## config.mk

```make
export PLATFORM = ihp-sg13g2
export DESIGN_NAME = updi_break_gen
export DESIGN_NICKNAME = d
export VERILOG_FILES = /design/src/rtl/updi_break_gen.sv
export SDC_FILE = /design/constraint.sdc
export NUM_CORES = 1
export LEC_CHECK = 0
export BUFFER_PORTS_ARGS = -buffer_cell sg13g2_buf_2
export CORE_MARGIN = 30
export CORE_UTILIZATION = 43
export DETAILED_ROUTE_END_ITERATION = 10
export PLACE_DENSITY = 0.68
export SYNTH_ARGS = -nofsm -noshare
export SYNTH_HDL_FRONTEND = slang
export SYNTH_SLANG_ARGS = --single-unit
```

## constraint.sdc

```tcl
create_clock -name clk -period 1.41 [get_ports clk]
set_input_delay 0.282 -clock clk [delete_from_list [all_inputs] [get_ports clk]]
set_output_delay 0.282 -clock clk [all_outputs]
set_load 0.01 [all_outputs]
```

## src/rtl/updi_break_gen.sv

```systemverilog
`default_nettype none
// ============================================================================
// Module      : updi_break_gen
// Description : UPDI break generator; drives N low break pulses separated by
//               high gaps. Optional line-release check: UPDI_BREAK_RXCHECK_EN.
// Revision    : 1.0 - initial release
// ============================================================================
module updi_break_gen #(
    parameter int BREAK_CLK   = 100000,
    parameter int GAP_CLK     = 1000,
    parameter int TIMEOUT_CLK = 100000,
    parameter int MAX_BREAKS  = 2,
    localparam int CNT_MAX_BG = (BREAK_CLK > GAP_CLK) ? BREAK_CLK : GAP_CLK,
    localparam int CNT_MAX    = (CNT_MAX_BG > TIMEOUT_CLK) ? CNT_MAX_BG : TIMEOUT_CLK,
    localparam int CNT_W      = $clog2(CNT_MAX + 1),
    localparam int NB_W       = $clog2(MAX_BREAKS + 1)
) (
    input  logic            clk,
    input  logic            rst,
    input  logic            start,
    input  logic [NB_W-1:0] n_breaks,
    input  logic            abort,
    input  logic            rx,
    output logic            busy,
    output logic            done,
    output logic            error,
    output logic            pulse
);

    localparam logic [1:0] S_IDLE    = 2'd0;
    localparam logic [1:0] S_BREAK   = 2'd1;
    localparam logic [1:0] S_GAP     = 2'd2;
`ifdef UPDI_BREAK_RXCHECK_EN
    localparam logic [1:0] S_RELEASE = 2'd3;
`endif

    localparam logic [CNT_W-1:0] C_BREAK_LOAD = CNT_W'(BREAK_CLK - 1);
    localparam logic [CNT_W-1:0] C_GAP_LOAD   = CNT_W'(GAP_CLK - 1);
    localparam logic [NB_W-1:0]  C_NB_MAX     = NB_W'(MAX_BREAKS);

    logic [1:0]       state_q, state_d;
    logic [CNT_W-1:0] cnt_q,   cnt_d;
    logic [NB_W-1:0]  nb_q,    nb_d;
    logic             done_q,  done_d;
    logic             error_q, error_d;
    logic             rx_s;

`ifdef UPDI_BREAK_RXCHECK_EN
    localparam logic [CNT_W-1:0] C_TIMEOUT_LOAD = CNT_W'(TIMEOUT_CLK - 1);

    logic rx_meta_q, rx_s_q;

    // Idle-high line: synchroniser resets to 1 so reset does not look like stuck-low.
    always_ff @(posedge clk) begin
        if (rst) begin
            rx_meta_q <= 1'b1;
            rx_s_q    <= 1'b1;
        end else begin
            rx_meta_q <= rx;
            rx_s_q    <= rx_meta_q;
        end
    end
    assign rx_s = rx_s_q;
`else
    logic unused_rx;
    assign unused_rx = rx;
    assign rx_s      = 1'b1;
`endif

    // State register
    always_ff @(posedge clk) begin
        if (rst) begin
            state_q <= S_IDLE;
            cnt_q   <= '0;
            nb_q    <= '0;
            done_q  <= 1'b0;
            error_q <= 1'b0;
        end else begin
            state_q <= state_d;
            cnt_q   <= cnt_d;
            nb_q    <= nb_d;
            done_q  <= done_d;
            error_q <= error_d;
        end
    end

    // Next-state logic
    always_comb begin
        state_d = state_q;
        cnt_d   = cnt_q;
        nb_d    = nb_q;
        done_d  = 1'b0;
        error_d = 1'b0;
        case (state_q)
            S_IDLE: begin
                if (start) begin
                    if (n_breaks == '0)
                        nb_d = NB_W'(1);
                    else if (n_breaks > C_NB_MAX)
                        nb_d = C_NB_MAX;
                    else
                        nb_d = n_breaks;
                    cnt_d   = C_BREAK_LOAD;
                    state_d = S_BREAK;
                end
            end
            S_BREAK: begin
                if (cnt_q == '0) begin
                    if (nb_q > NB_W'(1)) begin
                        nb_d    = nb_q - NB_W'(1);
                        cnt_d   = C_GAP_LOAD;
                        state_d = S_GAP;
                    end else begin
`ifdef UPDI_BREAK_RXCHECK_EN
                        cnt_d   = C_TIMEOUT_LOAD;
                        state_d = S_RELEASE;
`else
                        done_d  = 1'b1;
                        state_d = S_IDLE;
`endif
                    end
                end else begin
                    cnt_d = cnt_q - CNT_W'(1);
                end
            end
            S_GAP: begin
                if (cnt_q == '0) begin
                    cnt_d   = C_BREAK_LOAD;
                    state_d = S_BREAK;
                end else begin
                    cnt_d = cnt_q - CNT_W'(1);
                end
            end
`ifdef UPDI_BREAK_RXCHECK_EN
            S_RELEASE: begin
                if (rx_s) begin
                    done_d  = 1'b1;
                    state_d = S_IDLE;
                end else if (cnt_q == '0) begin
                    done_d  = 1'b1;
                    error_d = 1'b1;
                    state_d = S_IDLE;
                end else begin
                    cnt_d = cnt_q - CNT_W'(1);
                end
            end
`endif
            default: begin
                state_d = S_IDLE;
                cnt_d   = '0;
            end
        endcase

        // Abort overrides every other transition and suppresses completion.
        if (abort && (state_q != S_IDLE)) begin
            state_d = S_IDLE;
            cnt_d   = '0;
            done_d  = 1'b0;
            error_d = 1'b0;
        end
    end

    // Output decode
    always_comb begin
        busy  = (state_q != S_IDLE);
        pulse = (state_q != S_BREAK);
        done  = done_q;
        error = error_q;
    end

endmodule
`default_nettype wire

```

* Yosys cells after proc, flatten, opt, wreduce, memory -nomap -nowiden
Cells that the tools add are included. W data, S select, Z words.
Storage, ports and cells: flip-flop bits (word level) 22, bits of input ports 7, output and inout bits 4, word-level logic and storage cells 46
Operators by class: add/sub/neg operators 2, $lt $le $gt $ge 2, equal/unequal tests 8, multiplexer cells 17, bitwise operators 2, reduce and logical (&&, ||, !) cells 11
Operators with widths (number):
- $mux W17 | 4
- $pmux W17 S3 | 1
- $mux W2 | 9
- $logic_not A17 Y1 | 1
- $sub A17 B1 Y17 const B | 1
- $ne A2 B2 Y1 const B | 4
- $pmux W2 S3 | 1
- $logic_not A2 Y1 | 2
- $pmux W2 S2 | 1
- $reduce_and A4 Y1 | 1
- $reduce_bool A2 Y1 | 2
- $reduce_or A4 Y1 | 1
- $ne A3 B3 Y1 const B | 1
- $reduce_and A3 Y1 | 1
- $eq A2 B1 Y1 const B | 1
- $eq A2 B2 Y1 const B | 1
- $gt A2 B1 Y1 const B | 1
- $gt A2 B2 Y1 const B | 1
- $ne A2 B1 Y1 const B | 1
- $not A1 Y1 | 2
- $reduce_and A2 Y1 | 1
- $reduce_or A2 Y1 | 1
- $sub A2 B1 Y2 const B | 1
- $logic_and A1 B1 Y1 | 1
- $mux W1 | 1

* Longest topological paths before layout
Gate-level depths: netlist (run 1).
word-level depth 5, gate-level depth with buffers 8, mapped depth without buffers 7

* Worst setup path before layout (run 1)
No wires, ideal clock.
path type register to register, start reg cnt_q[5], end reg cnt_q[10], setup time 0.124 ns, arrival time 1.174 ns, data required time 1.286 ns, slack 0.111 ns, cell stages (with the launch flop) 9, buffers on the path 2, period minus slack after synthesis 1.299 ns, cells stage by stage dfrbpq_1 nor4_2 and3_1 buf_8 nand4_1 and2_1 buf_4 a221oi_1 a21oi_1
On the way: word-level cells in the longest chain between the ends 3, elaborated cells between the ends (all ways) 7, those cells by class add/sub: 1; eq/ne: 1; mux: 3; reduce/logical: 2
RTL lines:
- start, declared | RTL line 42 | logic [CNT_W-1:0] cnt_q, cnt_d;
- start signal, assigned | RTL line 80 | cnt_q <= cnt_d;
- $sub A17 B1 Y17 / $logic_not A17 Y1 (equally long branches)
- $mux W17 (tied with other cells) | RTL line 127 | if (cnt_q == '0) begin
- $pmux W17 S3 / $reduce_and A2 Y1 (equally long branches)
Parallel ways exist; a longest one is shown, timed or not. A chain may end at the register's enable or synchronous reset.

* Final worst setup path (run 1)
start reg cnt_q[6], end reg cnt_q[15]
Same word-level chain as after synthesis.

==> results.md, run 1 <==
- Status: complete, no violations
- Max layer used: Metal5
- First DRT Iteration DRCs: between 90 and 100
- Post-Route WL: 4601 um
- Distinct cells, synth: 30
- Post-route setup TNS: 0 ps
- Synth cell count leaders: 22 x dfrbpq_1, 19 x o21ai_1, 16 x a21oi_1, 16 x nand2_1, 13 x nor2_1
- TritonCTS clock tree: built
- Clock Skew: 5.880 ps
- Mux cell area share after synthesis: between 1 and 1.5%
- CORE AREA: about 0.0054 mm^2
- Std cell rows: 19
- Max-slew violations: 0
- Internal Pwr Total: around 1.1 mW
- Vias in the first global route: roughly 1.3k
- Area leader, netlist: dfrbpq_1
- Synthesized instance count: 166
- First-pass DRT Iterations: 4
- Final period util: just over 90%
- Setup CP Type: reg -> reg
- I/O pin cnt: 11
- Buffers on Ports: 7
- Pwr/cell area: 515.3 mW/mm^2
- Max-fanout violation count: 0
- WL Metal3: approximately 2000 um
- Most common cell in the synthesized netlist: dfrbpq_1
- Fmax: ~760 MHz
- Synth Register Bits: 22
- Clock Tree Root: buf_4
- XOR/XNOR share of the synthesized area: 0%
- Well tap count: 0
- Setup violators final: 0
- VDD IR-drop max: 6870 uV
- Maximum capacitance violations: 0
- Sw power: ~0.33 mW
- DRC: 0
- Yosys warnings: 1
- Final ANT Viol Nets: 0
- Largest family of logic cells by synthesized area: simple AND/OR/NAND/NOR gates
- First-pass GRT wire length: 7315 um
- HP Class: reg -> reg
- Fillcell total: 334
- H-tree Lvls: 2
- Cell Area, Placed: around 0.0027 mm^2
- Switching share of total power: 22.32%
- CP Launch Type: flop
- Clock Power Share: between 10% and 20%
- Worst-skew pair later-pin latency: between 150 and 200 ps
- Layout cell share with drive strength beyond 1: around 11%
- CP Max Fanout: 8
- Compound-Gate Fraction of Synth Area: 20.13%
- Post-route minimum period: roughly 1300 ps
- Largest net degree at the start of global routing: 9
- Final HPWL DP: between 3000 and 4000 um
- Die width: 135.6 um
- GRT overflow: 0
- Longest Clk Path Bufs: 2
- Yosys top cell area share: 43.81%
- Gate power share: between 10% and 20%
- Post-synthesis simple-gate area fraction: 28.25%
- Routed vias/inst: approximately 6.1
- Clk sinks: 22
- Ant. Diodes: 0
- Avg Cell Area, Syn: ~15 um^2
- Final net count: about 220
- Top delay family on crit path: simple AND/OR/NAND/NOR gates
- WL per Instance: 21.50 um
- Synth area leaders: dfrbpq_1 44%, o21ai_1 7.0%, a21oi_1 5.9%
- RSZ-0062 raised after global routing: false
- Seq/Total Area, Yosys: between 40% and 50%
- Slowest CP cell: and3_2
- Worst setup EP type: flop
- Rel. slew slack: 88.69%
- Clock-pin slew on the worst setup and hold paths: approximately 40 ps
- Metal2 WL: 2471 um
- TritonCTS Buffers: 5
- Worst path max stage delay: 210 ps
- DR vias: about 1.3k
- Die Ht: approximately 140 um
- CP cell instances: nor3_1 -> and3_2 -> nand4_1 -> buf_2 -> and2_2 -> buf_1 -> o21ai_1 -> a22oi_1
- CP arrival: 1380 ps
- WL Metal4: 106 um
- Fin area: 0.002830 mm^2
- Static leakage: between 150 and 200 nW
- Main synth FF type: dfrbpq_1
- Synth-to-Final Area Change: 15.04%
- Initial antenna violation count: 0
- Full die area: approximately 0.018 mm^2
- Endpoints failing hold: 0
- Slew of the pin with the lowest slew margin: roughly 280 ps
- Required @ worst endpoint: about 1500 ps
- Sequential share of power: 63.9%
- Total track usage: between 3 and 4%
- Initial Utilization: a little under half
- GP Congestion: between 0.4 and 0.5
- Crit path buf inv count: 2
- Synth Cell Area: between 0.002 and 0.0025 mm^2
-- cells by family after synthesis --
group | Yosys count
AND/OR/NAND/NOR | 74
AO/OA/AOI/OAI | 49
flip-flops | 22
buffers and inverters | 17
multiplexers | 2
other | 2
-- metrics by stage --
stage	total power, mW	cells	hold slack (ps)	setup WS [ps]	util, %
global placement	1.180	207	305.5	50.88	50.55
global route	1.519	214	334.7	16.45	52.30
finish	1.459	214	317.0	99.88	52.30
floorplan	1.122	187	285.4	111.4	-
CTS	1.461	214	323.1	19.22	52.10
detailed placement	1.188	207	311.5	32.96	50.55
-- final timing paths --
check / start / endpoint / slack (ps) / cells after the start
worst max-delay path: cnt_q[6]$_SDFFE_PP0P_ / cnt_q[15]$_SDFFE_PP0P_ / 100 / 8
worst min-delay path: cnt_q[8]$_SDFFE_PP0P_ / cnt_q[8]$_SDFFE_PP0P_ / 320 / 2
worst max register to register: cnt_q[6]$_SDFFE_PP0P_ / cnt_q[15]$_SDFFE_PP0P_ / 100 / 8
worst min register to register: cnt_q[8]$_SDFFE_PP0P_ / cnt_q[8]$_SDFFE_PP0P_ / 320 / 2
-- area by class of cell --
cell class                      count  area (um^2)  area share [%]
Timing Repair Buffer               27        210.5           7.436
Clock inverter                      2        10.89          0.3846
Sequential cell                    22         1078           38.08
Inverter                           10        56.25           1.987
Clock buffer                        5        72.58           2.564
Multi-Input combinational cell    125         1236           43.65
Tie cell                           23        166.9           5.897
-- power groups by stage --
stage | registers [mW] | logic, mW | clock network (mW)
finish | 0.931 | 0.256 | 0.271
global placement | 0.939 | 0.241 | 0
floorplan | 0.934 | 0.188 | 0
detailed placement | 0.942 | 0.247 | 0
global route | 0.933 | 0.281 | 0.305
CTS | 0.931 | 0.249 | 0.281
-- per-layer routing --
layer,vias up,global-route usage [%]
Metal1,683,-
Metal3,25,5.755
Metal2,597,8.533
Metal5,-,0
Metal4,2,0
-- tightest hold or removal path: stages, from the launching register on --
cell and delay (ps):
dfrbpq_1 180, o21ai_1 40, a21oi_1 60
-- flip-flops by register name, indices dropped and copies added (netlist names) --
| register | cells |
|---|---|
| state_q | 2 |
| done | 1 |
| cnt_q | 17 |
| nb_q | 2 |
-- placed cells by master (no fill, tap or decap), types with 2 or more instances in the layout --
cell      Yosys  layout
and2_1        6       5
a21o_1        4       4
nor3_2        3       4
nand2b_1      3       3
or3_1         3       3
buf_4         2       5
nand3_1       9       9
a21oi_1      16      16
nor4_1        2       2
nor2_1       13      13
nand4_1       3       3
nor2b_1       2       2
nor3_1        6       5
dfrbpq_1     22      22
inv_1         9      11
buf_1         2      19
mux2_1        2       2
a221oi_1      5       5
a22oi_1       5       5
o21ai_1      19      19
tiehi         1      22
nand2_1      16      16
and3_1        5       4
buf_2         2       8
-- repair_timing --
item | in CTS | in global routing
hold buffers | 0 | 0
gates resized for setup | 0 | 4
setup buffers | 0 | 0
setup endpoints to repair | 0 | 15
Note: power is estimated with default switching activity, not from simulation.
==> inputs of run 2 (changes only) <==
CORE_MARGIN = not set   (was 30)
==> results.md, run 2 (synthesis results as in run 1) <==
- Status: complete, no violations
- Std cell rows: 19 (unchanged)
- Most common cell after layout, fill and taps aside: tiehi
- DRC: 0 (unchanged)
- Worst setup EP type: flop
- TritonCTS clock tree: built
- CP arrival: 1450 ps (+70 ps)
- Crit path capture: cnt_q[5]$_SDFFE_PP0P_
- Largest Register: cnt_q
- H-tree Lvls: 2 (unchanged)
- Vias in the first global route: 1,255 (-1.8%)
- Final ANT Viol Nets: 0 (unchanged)
- Longest Clk Path Bufs: 2 (unchanged)
- Well tap count: 0 (unchanged)
- Reg2reg start: cnt_q[14]$_SDFFE_PP0P_
- Setup violators final: 0 (unchanged)
- Post-route minimum period: 1374 ps (+63.61 ps)
- Most frequent cells in the layout: 22 x tiehi, 21 x buf_1, 19 x o21ai_1
- CP Launch Type: flop
- Worst Reg2Reg Path Length in Cells: 8 (unchanged)
- HP Class: reg -> reg
- TritonCTS Buffers: 5 (unchanged)
- Clock Tree Root: buf_4
- Initial antenna violation count: 0 (unchanged)
- Worst-skew pair later-pin latency: 190 ps (about the same)
- Fmax: 727.9 MHz (-4.6%)
- CP Max Fanout: 4 (-4)
- Slew of the pin with the lowest slew margin: 308.5 ps (+24.86 ps)
- Total track usage: 5.212% (+1.7 points)
- Rel. slew slack: 87.70% (-0.99 points)
- VDD IR-drop max: 7105 uV (+3.4%)
- Max-fanout violation count: 0 (unchanged)
- Buffers on Ports: 7 (unchanged)
- Total power: 1.471 mW (+0.85%)
- Final HPWL DP: 3323 um (-8.0%)
- DR vias: 1,320 (+0.99%)
- Full die area: 0.01224 mm^2 (-33%)
- Max-slew violations: 0 (unchanged)
- First DRT Iteration DRCs: 111 (+12%)
- Ant. Diodes: 0 (unchanged)
- Die Ht: 110.6 um (-18%)
- Static leakage: 165.9 nW (-1.3%)
- Post-Route WL: 4485 um (-2.5%)
- Hold Buf Count CTS: 0 (unchanged)
- Layout cell share with drive strength beyond 1: 15.07% (+4.3 points)
- GRT overflow: 0 (unchanged)
- First-pass DRT Iterations: 6 (+2)
- Clk sinks: 22 (unchanged)
- Largest regs: cnt_q (17), nb_q (2), state_q (2)
- Initial Utilization: 45.46% (unchanged)
- R2R Setup Slk: 40 ps (-60 ps)
- CORE AREA: 0.005412 mm^2 (unchanged)
- Core Util, Final: 53.47% (+1.2 points)
- Crit Reg-Reg Endpoint: cnt_q[5]$_SDFFE_PP0P_
- GP Congestion: 0.5058 (+2.1%)
- Synth-to-Final Area Change: 17.63%
- Endpoints failing hold: 0 (unchanged)
- First-pass GRT wire length: 7005 um (-4.2%)
- Max reg flops: 17 (unchanged)
- I/O pin cnt: 11 (unchanged)
- Routed vias/inst: 6.027 (-1.3%)
- Die width: 110.6 um (-18%)
- Final period util: 97.43% (+4.5 points)
- Required @ worst endpoint: 1480 ps (about the same)
- Largest net degree at the start of global routing: 9 (unchanged)
- Clock Skew: 3.746 ps (-2.133 ps)
- Setup CP Type: reg -> reg
- Final net count: 226 (+2.3%)
- WL per Instance: 20.48 um (-4.7%)
- Maximum capacitance violations: 0 (unchanged)
- Pwr/cell area: 508.3 mW/mm^2 (-1.4%)
- Clock-pin slew on the worst setup and hold paths: 40 ps (about the same)
- Crit. Startpoint: cnt_q[14]$_SDFFE_PP0P_
==> run 2: stage by stage <==
step / hold WS [ps] / area [um^2] / TNS, ps / std cells / setup WS, ps
final: 315.5 / 2894 / 0 / 219 / 36.27
after global routing: 325.6 / 2894 / -105.8 / 219 / -43.27
after CTS: 321.4 / 2778 / 0 / 208 / 40.77
after detailed placement: 308.4 / 2694 / 0 / 201 / 61.01
after global placement: 302.8 / 2694 / 0 / 201 / 65.51
after floorplan: 285.4 / 2613 / 0 / 187 / 111.4
==> run 2: final cells by class <==
| class | count | area (um^2) |
|---|---|---|
| Clock buffer | 5 | 72.58 |
| Clock inverter | 2 | 10.89 |
| Fill cell | 327 | 2518 |
| Tie cell | 23 | 166.9 |
| Inverter | 10 | 56.25 |
| Multi-Input combinational cell | 125 | 1250 |
| Sequential cell | 22 | 1085 |
| Timing Repair Buffer | 32 | 252.2 |
==> run 2: how the worst min path moves through the flow <==
stage | startpoint | endpoint | cells after the start
global route | rst | nb_q[0]$_SDFFE_PP0P_ | 3
global placement | cnt_q[14]$_SDFFE_PP0P_ | cnt_q[14]$_SDFFE_PP0P_ | 2
floorplan | cnt_q[8]$_SDFFE_PP0P_ | cnt_q[8]$_SDFFE_PP0P_ | 2
detailed placement | cnt_q[14]$_SDFFE_PP0P_ | cnt_q[14]$_SDFFE_PP0P_ | 2
CTS | rst | nb_q[0]$_SDFFE_PP0P_ | 3
finish | cnt_q[14]$_SDFFE_PP0P_ | cnt_q[14]$_SDFFE_PP0P_ | 2
==> run 2: per-layer routing <==
layer   wire length (um)  share of wire, %  vias up  GRT usage (%)
Metal1                 -                 -      694              -
Metal2              2363                53      605          13.15
Metal3              1978                44       21          8.304
Metal4               143               3.2        0              0
Metal5                 0                 0        -              0
==> run 2: critical path, cell delays in order (launching register included) <==
cell,delay (ps)
dfrbpq_2,190
or3_1,190
nor3_2,160
buf_2,130
nand3_1,120
buf_2,120
a22oi_1,160
or3_1,140
nand3_1,60
==> run 2: power breakdown <==
| group | internal [mW] | total [mW] | switching [mW] |
|---|---|---|---|
| Clock | 0.135 | 0.272 | 0.137 |
| Combinational | 0.102 | 0.265 | 0.163 |
| Sequential | 0.905 | 0.934 | 0.0292 |
==> run 2: what timing repair did <==
item,in CTS,in global routing
resized for setup,0,12
hold endpoints to repair,0,0
setup buffers,0,11
setup endpoints to repair,0,16
==> inputs of run 3 (changes only) <==
ABC_AREA = 1   (was not set)
==> results.md, run 3 <==
- TritonCTS clock tree: built
- Core Util, Final: 61.44% (+8.0 points)
- First-pass DRT Iterations: 4 (-2)
- Synth-to-Final Area Change: 36.10%
- Sequential share of power: 40.5% (-23 points)
- Cell Area, Placed: 0.002876 mm^2 (+6.7%)
- Failing checks: negative setup slack
- TritonCTS Buffers: 5 (unchanged)
- Worst setup EP type: flop
- Most common cell in the synthesized netlist: nand2_1
- Clock Tree Root: buf_4
- Worst hold path depth: 2 (unchanged)
- Final ANT Viol Nets: 0 (unchanged)
- CORE AREA: 0.005378 mm^2 (-0.64%)
- WL Metal3: 1775 um (-10%)
- Hold_ws: 209.2 ps (-106.3 ps)
- Fmax: 556.7 MHz (-24%)
- Post-Route WL: 4907 um (+9.4%)
- Status: finished, violations left
- Seq/Total Area, Yosys: 44.39% (+0.59 points)
- Yosys warnings: 1 (unchanged)
- Avg Cell Area, Syn: 13.56 um^2 (-8.5%)
- Metal2 WL: 2929 um (+24%)
- CP cell instances: nor2_2 -> nand3_1 -> nor3_2 -> buf_1 -> buf_1 -> buf_1 -> buf_1 -> buf_1 -> buf_1 -> buf_1 -> buf_1 -> buf_1 -> buf_1 -> buf_1 -> buf_1 -> buf_1 -> buf_1 -> xnor2_1 -> a21oi_1 -> nor2_2
- VDD IR-drop max: 5258 uV (-26%)
- Required @ worst endpoint: 1490 ps (about the same)
- Fillcell total: 292 (-11%)
- WL Metal4: 173 um (+21%)
- Most common cell after layout, fill and taps aside: buf_1
- Worst-skew pair later-pin latency: 200 ps (about the same)
- WP depth: 20 (+12)
- Std cell rows: 19 (unchanged)
- Largest net degree at the start of global routing: 9 (unchanged)
- Max-slew violations: 0 (unchanged)
- Synth cell count leaders: 45 x nand2_1, 22 x a21oi_1, 22 x dfrbpq_1, 22 x inv_1, 13 x nor2_1
- H-tree Lvls: 2 (unchanged)
- Routed vias/inst: 5.275 (-12%)
- Rel. slew slack: 91.54% (+3.8 points)
- Die width: 110.1 um (-0.45%)
- Crit path buf inv count: 14 (+12)
- Gate power share: 49.5% (+32 points)
- Static leakage: 146.4 nW (-12%)
- Worst Hold End: nb_q[0]$_SDFFE_PP0P_
- Worst Reg2Reg Path Length in Cells: 20 (+12)
- WL per Instance: 18.24 um (-11%)
- Initial Utilization: 45.14% (-0.32 points)
- Synth Register Bits: 22 (unchanged)
- Distinct cells, synth: 22 (-27%)
- I/O pin cnt: 11 (unchanged)
- Vias in the first global route: 1,355 (+8.0%)
- Setup ws final: -386.3 ps (-422.6 ps)
- Post-route minimum period: 1796 ps (+422.6 ps)
- RSZ-0062 raised after global routing: true
- CP Launch Type: flop
- Hold path startpoint: rst
- Clock Power Share: 10.0% (-8.5 points)
- Most frequent cells in the layout: 51 x buf_1, 26 x nand2_1, 24 x inv_1
- Largest Register: cnt_q
- First-pass GRT wire length: 7603 um (+8.5%)
- Pwr/cell area: 888.8 mW/mm^2 (+75%)
- Total power: 2.937 mW (+100%)
- GP Congestion: 0.4355 (-14%)
- Clk sinks: 22 (unchanged)
- Synth area leaders: dfrbpq_1 44%, nand2_1 13%, a21oi_1 8.2%
- Die Ht: 110.1 um (-0.45%)
- Synth Cell Area: 0.002428 mm^2 (-1.3%)
- Reg area: 0.001080 mm^2 (-0.50%)
- Final period util: 127.4% (+30 points)
- Clock Skew: 5.247 ps (+1.500 ps)
- Final HPWL DP: 3218 um (-3.2%)
- Main synth FF type: dfrbpq_1
- Area leader, netlist: dfrbpq_1
- Ant. Diodes: 0 (unchanged)
- Layout cell share with drive strength beyond 1: 24.54% (+9.5 points)
- Max-fanout violation count: 0 (unchanged)
- Synthesized instance count: 179 (+7.8%)
- DRC: 0 (unchanged)
- Buffers on Ports: 7 (unchanged)
- Initial antenna violation count: 0 (unchanged)
- Max reg flops: 17 (unchanged)
- R2R Setup Slk: -390 ps (-420 ps)
- Slowest CP cell: dfrbpq_2
- Full die area: 0.01213 mm^2 (-0.90%)
- Total track usage: 5.582% (+0.37 points)
- Maximum capacitance violations: 0 (unchanged)
- Top delay family on crit path: buffers and inverters
- Crit Reg-Reg Endpoint: cnt_q[6]$_SDFFE_PP0P_
- Sw power: 1.068 mW (+220%)
- Endpoints failing hold: 0 (unchanged)
- Fin area: 0.003304 mm^2 (+14%)
- GRT overflow: 0 (unchanged)
- Final net count: 275 (+22%)
- CP arrival: 1870 ps (+420 ps)
- HP Class: in -> reg
- Clock-pin slew on the worst setup and hold paths: 50 ps (about the same)
- Internal Pwr Total: 1.869 mW (+64%)
- Slew of the pin with the lowest slew margin: 212.2 ps (-96.31 ps)
- Yosys top cell area share: 44.39% (+0.59 points)
- Worst path max stage delay: 190 ps (about the same)
- First DRT Iteration DRCs: 63 (-43%)
- Multi-input logic area: 0.001301 mm^2 (+4.1%)
- Well tap count: 0 (unchanged)
- Largest regs: cnt_q (17), nb_q (2), state_q (2)
- Setup violators final: 22 (+22)
- CP dominant cell by count: buf_1
- Switching share of total power: 36.35% (+14 points)
- Setup CP Type: reg -> reg
- Post-route setup TNS: -7223 ps (-7223 ps)
- CP Max Fanout: 2 (-2)
- Reg2reg start: cnt_q[0]$_SDFFE_PP0P_
- DR vias: 1,419 (+7.5%)
- Longest Clk Path Bufs: 2 (unchanged)
## run 3: cell count changes after synthesis, sizes merged, moves of 4 or more
cell,before,now
a221oi,5,0
buf,7,3
a21oi,16,25
a22oi,5,0
and2,6,0
inv,10,23
o21ai,19,7
nand2,17,49
and3,5,0
xnor2,0,6
## run 3: through the flow
| step | cells | setup slack, ps |
|---|---|---|
| final | 269 | -386.3 |
| after global routing | 269 | -521.3 |
| after CTS | 267 | -245.9 |
| after detailed placement | 238 | -274.3 |
| after global placement | 238 | -216.9 |
| after floorplan | 200 | -289.3 |
## run 3: worst max-delay path by stage
| stage | startpoint | endpoint | slack [ps] |
|---|---|---|---|
| final | cnt_q[0]$_SDFFE_PP0P_ | cnt_q[6]$_SDFFE_PP0P_ | -390 |
| after global routing | cnt_q[0]$_SDFFE_PP0P_ | state_q[1]$_SDFFE_PP0P_ | -520 |
| after CTS | cnt_q[0]$_SDFFE_PP0P_ | cnt_q[15]$_SDFFE_PP0P_ | -250 |
| after detailed placement | cnt_q[0]$_SDFFE_PP0P_ | cnt_q[15]$_SDFFE_PP0P_ | -270 |
| after global placement | cnt_q[0]$_SDFFE_PP0P_ | cnt_q[16]$_SDFFE_PP0P_ | -220 |
| after floorplan | cnt_q[0]$_SDFFE_PP0P_ | cnt_q[12]$_SDFFE_PP0P_ | -290 |
## run 3: kinds of logic (layout without fill, tap and decap cells)
| kind of cell | after synthesis | in the layout | synth area share [%] |
|---|---|---|---|
| AOI/OAI and AO/OA | 35 | 35 | 14.20 |
| xor gates and xnor gates | 6 | 6 | 3.587 |
| buffers and inverters | 26 | 95 | 6.801 |
| DFF | 22 | 22 | 44.39 |
| other | 2 | 23 | 0.5979 |
| and+or+nand+nor | 88 | 88 | 30.42 |
## run 3: layer usage
layer / track usage, % / share of wire, %
Metal5: 0 / 0.59
Metal4: 0 / 3.5
Metal3: 7.926 / 36
Metal2: 15.40 / 60
## run 3: power groups by stage
stage / Sequential, mW / Clock, mW / Combinational, mW
final: 1.19 / 0.294 / 1.45
after global routing: 1.21 / 0.328 / 1.61
after CTS: 1.19 / 0.305 / 1.21
after detailed placement: 1.20 / 0 / 1.07
after global placement: 1.20 / 0 / 1.03
after floorplan: 1.19 / 0 / 0.716
## run 3: repair_timing
| item | in CTS | in global routing |
|---|---|---|
| gates resized for setup | 2 | 35 |
| hold buffers | 0 | 0 |
| endpoints found under the setup margin | 22 | 22 |
| pin swaps | 0 | 6 |
| gates cloned | 0 | 0 |
| setup buffers | 21 | 3 |
## run 3: area by class of cell
class                   instances  share of cell area (%)
flip-flops and latches         22                   32.67
multi-input cells             129                   39.37
inverters                      23                   3.844
tie cells                      23                   5.052
repair buffers                 64                   16.31
clock buffers                   6                   2.416
clock inverters                 2                  0.3295
